## src/rtl/data_mem_pkg.sv

```systemverilog
// rtl/data_mem_pkg.sv - shared constants, FSM state encodings and parity helper for data_mem_ctrl
package data_mem_pkg;

  localparam int DEF_DW    = 8;
  localparam int DEF_AW    = 8;
  localparam int DEF_DEPTH = 256;

  // Two-state controller: serving requests, or zeroing the array one word per cycle
  localparam logic [0:0] S_IDLE  = 1'b0;
  localparam logic [0:0] S_CLEAR = 1'b1;

  // Even parity: the returned bit makes the total count of ones (data + parity) even.
  // Callers zero-extend their data to 64 bits, so DW must not exceed 64.
  function automatic logic even_parity(input logic [63:0] data);
    return ^data;
  endfunction

endpackage

```

## src/rtl/data_mem_array.sv

```systemverilog
// rtl/data_mem_array.sv - DEPTH x WW storage, one write port and one registered read port
module data_mem_array #(
  parameter int WW    = 8,
  parameter int AW    = 8,
  parameter int DEPTH = 256
) (
  input  logic          Clk,
  input  logic          Reset,
  input  logic          wr_en,
  input  logic [AW-1:0] wr_addr,
  input  logic [WW-1:0] wr_word,
  input  logic          rd_en,
  input  logic          rd_zero,
  input  logic [AW-1:0] rd_addr,
  output logic [WW-1:0] rd_word
);

  // Storage carries no reset; the controller's clear sequencer zeroes it
  logic [WW-1:0] mem [DEPTH];

  // Single write port; the controller guarantees wr_addr < DEPTH whenever wr_en is set
  always_ff @(posedge Clk) begin
    if (wr_en) begin
      mem[wr_addr] <= wr_word;
    end
  end

  // Registered read; holds its value between reads, and rd_zero substitutes 0 for out-of-range reads
  always_ff @(posedge Clk) begin
    if (Reset) begin
      rd_word <= '0;
    end else if (rd_en) begin
      rd_word <= rd_zero ? '0 : mem[rd_addr];
    end
  end

endmodule

```

## src/rtl/data_mem_ctrl.sv

```systemverilog
// rtl/data_mem_ctrl.sv - handshaked data memory with clear sequencer; optional parity under DATA_MEM_PARITY_EN
import data_mem_pkg::*;

module data_mem_ctrl #(
  parameter int DW             = DEF_DW,
  parameter int AW             = DEF_AW,
  parameter int DEPTH          = DEF_DEPTH,
  parameter bit CLEAR_ON_RESET = 1'b1
) (
  input  logic          Clk,
  input  logic          Reset,
  input  logic          ClearStart,
  input  logic          ReqValid,
  output logic          ReqReady,
  input  logic          ReqWrite,
  input  logic [AW-1:0] ReqAddr,
  input  logic [DW-1:0] ReqWData,
  output logic          RspValid,
  output logic [DW-1:0] RspData,
`ifdef DATA_MEM_PARITY_EN
  input  logic          ParFlip,
  output logic          RspErr,
`endif
  output logic          Busy
);

`ifdef DATA_MEM_PARITY_EN
  localparam int WW = DW + 1;
`else
  localparam int WW = DW;
`endif

  logic [0:0]    state;
  logic [AW-1:0] ptr;
  logic          accept;
  logic          in_range;
  logic          ptr_last;
  logic          wr_en;
  logic [AW-1:0] wr_addr;
  logic [WW-1:0] wr_word;
  logic          rd_en;
  logic [WW-1:0] rd_word;

  assign Busy     = (state == S_CLEAR);
  assign ReqReady = (state == S_IDLE) && !ClearStart;
  assign accept   = ReqValid && ReqReady;
  assign in_range = (32'(ReqAddr) < 32'(DEPTH));
  assign ptr_last = (32'(ptr) == 32'(DEPTH - 1));
  assign rd_en    = accept && !ReqWrite;

  // Write port mux: the clear sequencer owns the port in CLEAR, accepted in-range writes otherwise
  always_comb begin
    wr_en   = 1'b0;
    wr_addr = ReqAddr;
    wr_word = '0;
    if (state == S_CLEAR) begin
      wr_en   = 1'b1;
      wr_addr = ptr;
    end else if (accept && ReqWrite && in_range) begin
      wr_en = 1'b1;
`ifdef DATA_MEM_PARITY_EN
      wr_word = {even_parity(64'(ReqWData)) ^ ParFlip, ReqWData};
`else
      wr_word = ReqWData;
`endif
    end
  end

  // FSM and clear pointer; ClearStart only matters in IDLE and always restarts from word 0
  always_ff @(posedge Clk) begin
    if (Reset) begin
      state <= CLEAR_ON_RESET ? S_CLEAR : S_IDLE;
      ptr   <= '0;
    end else if (state == S_CLEAR) begin
      if (ptr_last) begin
        state <= S_IDLE;
        ptr   <= '0;
      end else begin
        ptr <= ptr + AW'(1);
      end
    end else if (ClearStart) begin
      state <= S_CLEAR;
      ptr   <= '0;
    end
  end

  // Response strobe: one-cycle pulse following each accepted read
  always_ff @(posedge Clk) begin
    if (Reset) begin
      RspValid <= 1'b0;
    end else begin
      RspValid <= rd_en;
    end
  end

  data_mem_array #(
    .WW    (WW),
    .AW    (AW),
    .DEPTH (DEPTH)
  ) u_array (
    .Clk     (Clk),
    .Reset   (Reset),
    .wr_en   (wr_en),
    .wr_addr (wr_addr),
    .wr_word (wr_word),
    .rd_en   (rd_en),
    .rd_zero (!in_range),
    .rd_addr (ReqAddr),
    .rd_word (rd_word)
  );

  assign RspData = rd_word[DW-1:0];

`ifdef DATA_MEM_PARITY_EN
  // Stored parity checked against parity recomputed from the stored data
  assign RspErr = rd_word[DW] ^ even_parity(64'(rd_word[DW-1:0]));
`endif

endmodule

```

## config.mk

```make
export PLATFORM = asap7
export DESIGN_NAME = data_mem_ctrl
export DESIGN_NICKNAME = d
export VERILOG_FILES = /design/src/rtl/data_mem_pkg.sv /design/src/rtl/data_mem_array.sv /design/src/rtl/data_mem_ctrl.sv
export SDC_FILE = /design/constraint.sdc
export NUM_CORES = 2
export LEC_CHECK = 0
export ABC_AREA = 1
export BUFFER_PORTS_ARGS = -buffer_cell BUFx4_ASAP7_75t_R
export CORE_ASPECT_RATIO = 0.75
export CORE_MARGIN = 1.2
export CORE_UTILIZATION = 57
export CORNER = TC
export DETAILED_ROUTE_END_ITERATION = 10
export PLACE_DENSITY_LB_ADDON = 0.05
export SKIP_CTS_REPAIR_TIMING = 1
export SYNTH_ARGS = -nofsm -noshare
export SYNTH_HDL_FRONTEND = slang
export SYNTH_SLANG_ARGS = --single-unit
```

## constraint.sdc

```tcl
# times in ps, capacitances in fF
create_clock -name Clk -period 390 [get_ports Clk]
set_clock_uncertainty 5 [all_clocks]
set_input_delay 58.5 -clock Clk [delete_from_list [all_inputs] [get_ports Clk]]
set_output_delay 58.5 -clock Clk [all_outputs]
set_load 2 [all_outputs]
```

==> qor.yml <==
timing:
  whs_ps: 25.0
  rsz0062_at_grt: "yes"
  fmax_mhz: 2500
  final_hold_viol_count: 0
  setup_ws_ps: -10.7
  period_share: 1.03
  setup_viol: 93
  max_slew_margin: 0.302
  period_minus_slack_ps: 401
  drv_slew: 0
  tightest_slew_ps: 223
job:
  drv_cap: 0
yosys:
  synth.area.top_cells: "DFFHQNx1 (41%), AO21x1 (14%), NOR2x1 (12%), AOI21x1 (5.8%), OAI21x1 (5.6%)"
  netlist_instances: 11900
  synth_nets: 11900
  netlist_area_sq_mm: 0.00149
  synth_top_area_cell: "DFFHQNx1"
  synth_top_area_share: 0.406
  ys_seq_area_frac: 0.406
  ys_types: 34
  ys_warn_count: 1
  avgSynthCellArea_sq_um: 0.125
  synth_seq_cells: 2066
placed_design:
  finalWeightedCongestion: 0.596
  dpl_worst_slack_ps: -31.3
  numPlacedInstances: 12200
  place_area_sq_mm: 0.00152
  port-buffer-count: 31
  hpwl_mm: 25.5
clock_network:
  cts_made_buffers: 105
  clk_latency_ps: 116
  cts.reportedPaths.clkPinSlew_ps: 18
  cts_root_buf: "BUFx16f"
  cts.sinks: 2066
  cts_tree: "built"
  htree_levels: 3
  clockBufferDepth: 3
route:
  drtAntennaViolNets: 0
  post-route-drc-count: 0
  top_layer_used: "M7"
  initialDrtViolationCount: 2153
  wl_mm: 38.3
  dr.pass1.iters: 4
  wl_m4_mm: 4.62
  wl_per_cell_um: 3.05
  vias_per_cell: 8.33
  wl_m2_mm: 15.2
  vias: 105000
  wl_m3_mm: 17.7
final_layout:
  area_delta_synth_final_pct: 7.90
  layout_common_cells: "AO21x1 (2308), NOR2x1 (2113), DFFHQNx1 (2065), NAND2x1 (930), INVx1 (828)"
  finalNetCount: 12000
  n_antenna_cell: 0
  stdcell_count: 12500
  layout_commonest_cell: "AO21x1"
  drive_gt1_frac: 0.187
  final_cell_area_sq_mm: 0.00160
floorplanning:
  core_sq_mm: 0.00259
  die_w_um: 61.3
  dieHeight_um: 46.6
  start_util: 0.573
  ios: 32
  rows: 163
  dieArea_sq_mm: 0.00286
status:
  violations: "negative setup slack"
  status: "complete, but fails checks"
global_routing:
  grt_max_degree: 100
  grt_pass1_wl_mm: 54.6
  grt-ovfl-total: 0
  grt_pass1_vias: 88200
  grt_use_total: 0.154
setup_path:
  critPathKind: "flip-flop to flip-flop"
  start_kind: "flip-flop"
  path_max_fanout: 16
  endpoint_kind: "flip-flop"
  critical_path_required_ps: 475
  worst_ep_arrival_time_ps: 486
pwr:
  p_per_area_mw_per_mm2: 8270
  power.total_uw: 13200
  leakagePower_uw: 1.56
  ir_drop_v: 0.00745
hold_path:
  hp-class: "input pin to flip-flop"
-- final cells by class --
type	instances	area, sq um
Clock buffer	166	58.3
Inverter	858	38.5
Multi-Input combinational cell	8014	769
Clock inverter	32	2.97
Timing Repair Buffer	919	117
Fill cell	13200	988
Sequential cell	2066	602
Tap cell	491	14.3
-- critical path, cell delays in order (launching register included) --
cell and delay [ps]:
DFFHQNx2 77, BUFx3 33, NOR2x1 16, AO21x2 26, INVx1 12, AND3x4 34, NAND2x2 29, BUFx12f 26
BUFx6f 28, NOR2x2 9, BUFx6f 28, NOR2x1 15, AO21x1 19
-- power by group --
group	internal (uW)	switching (uW)
registers	6330	39.4
clock network	3370	2280
logic	496	730
total	10200	3050
-- worst paths after layout --
kind / startpoint / to / slack [ps] / cells after the start
worst max register to register: Busy$_SDFF_PP1_ / u_array.mem[251][4]$_DFFE_PP_ / -11 / 12
worst max-delay path: Busy$_SDFF_PP1_ / u_array.mem[251][4]$_DFFE_PP_ / -11 / 12
worst min register to register: u_array.mem[153][6]$_DFFE_PP_ / u_array.mem[153][6]$_DFFE_PP_ / 60 / 2
worst min-delay path: Reset / u_array.rd_word[2]$_SDFFE_PP0P_ / 25 / 5
-- synthesized netlist by cell type, drive strengths merged --
library cell and count:
AO21 2310, NOR2 2199, DFFHQN 2066, NAND2 974, BUF 953, INV 858, OA21 773, AOI21 734
OAI21 714, OR2 86, AND2 82, AND3 39, AOI211 33, OAI22 13, OR3 12, NOR3 7
AO22 5, OA22 4, AOI22 3, OA211 2, AOI221 1, NAND3 1
-- registers in the layout, summed over array words and instances (netlist names) --
register and count:
Busy 1, RspValid 1, ptr 8, u_array.mem 2048, u_array.rd_word 8
-- metrics by stage --
stage,TNS [ps],utilization
finish,-286,0.619
global route,-919,0.619
detailed placement,-1404,0.588
global placement,-1070,0.588
floorplan,-712,-
CTS,-759,0.612
-- per-layer routing --
layer  track usage  vias up
M5          0.0210       10
M1               -    38800
M3           0.299     6680
M4          0.0325      403
M2           0.400    58600
M7               0        -
M6               0        4
-- cells by family after synthesis --
logic type             count (synthesis)  share of synthesized area
flip-flops                          2066                      0.406
buffers and inverters               1811                     0.0791
AO/OA/AOI/OAI                       4592                      0.309
AND/OR/NAND/NOR                     3400                      0.206
(Power assumes the default switching activity.)
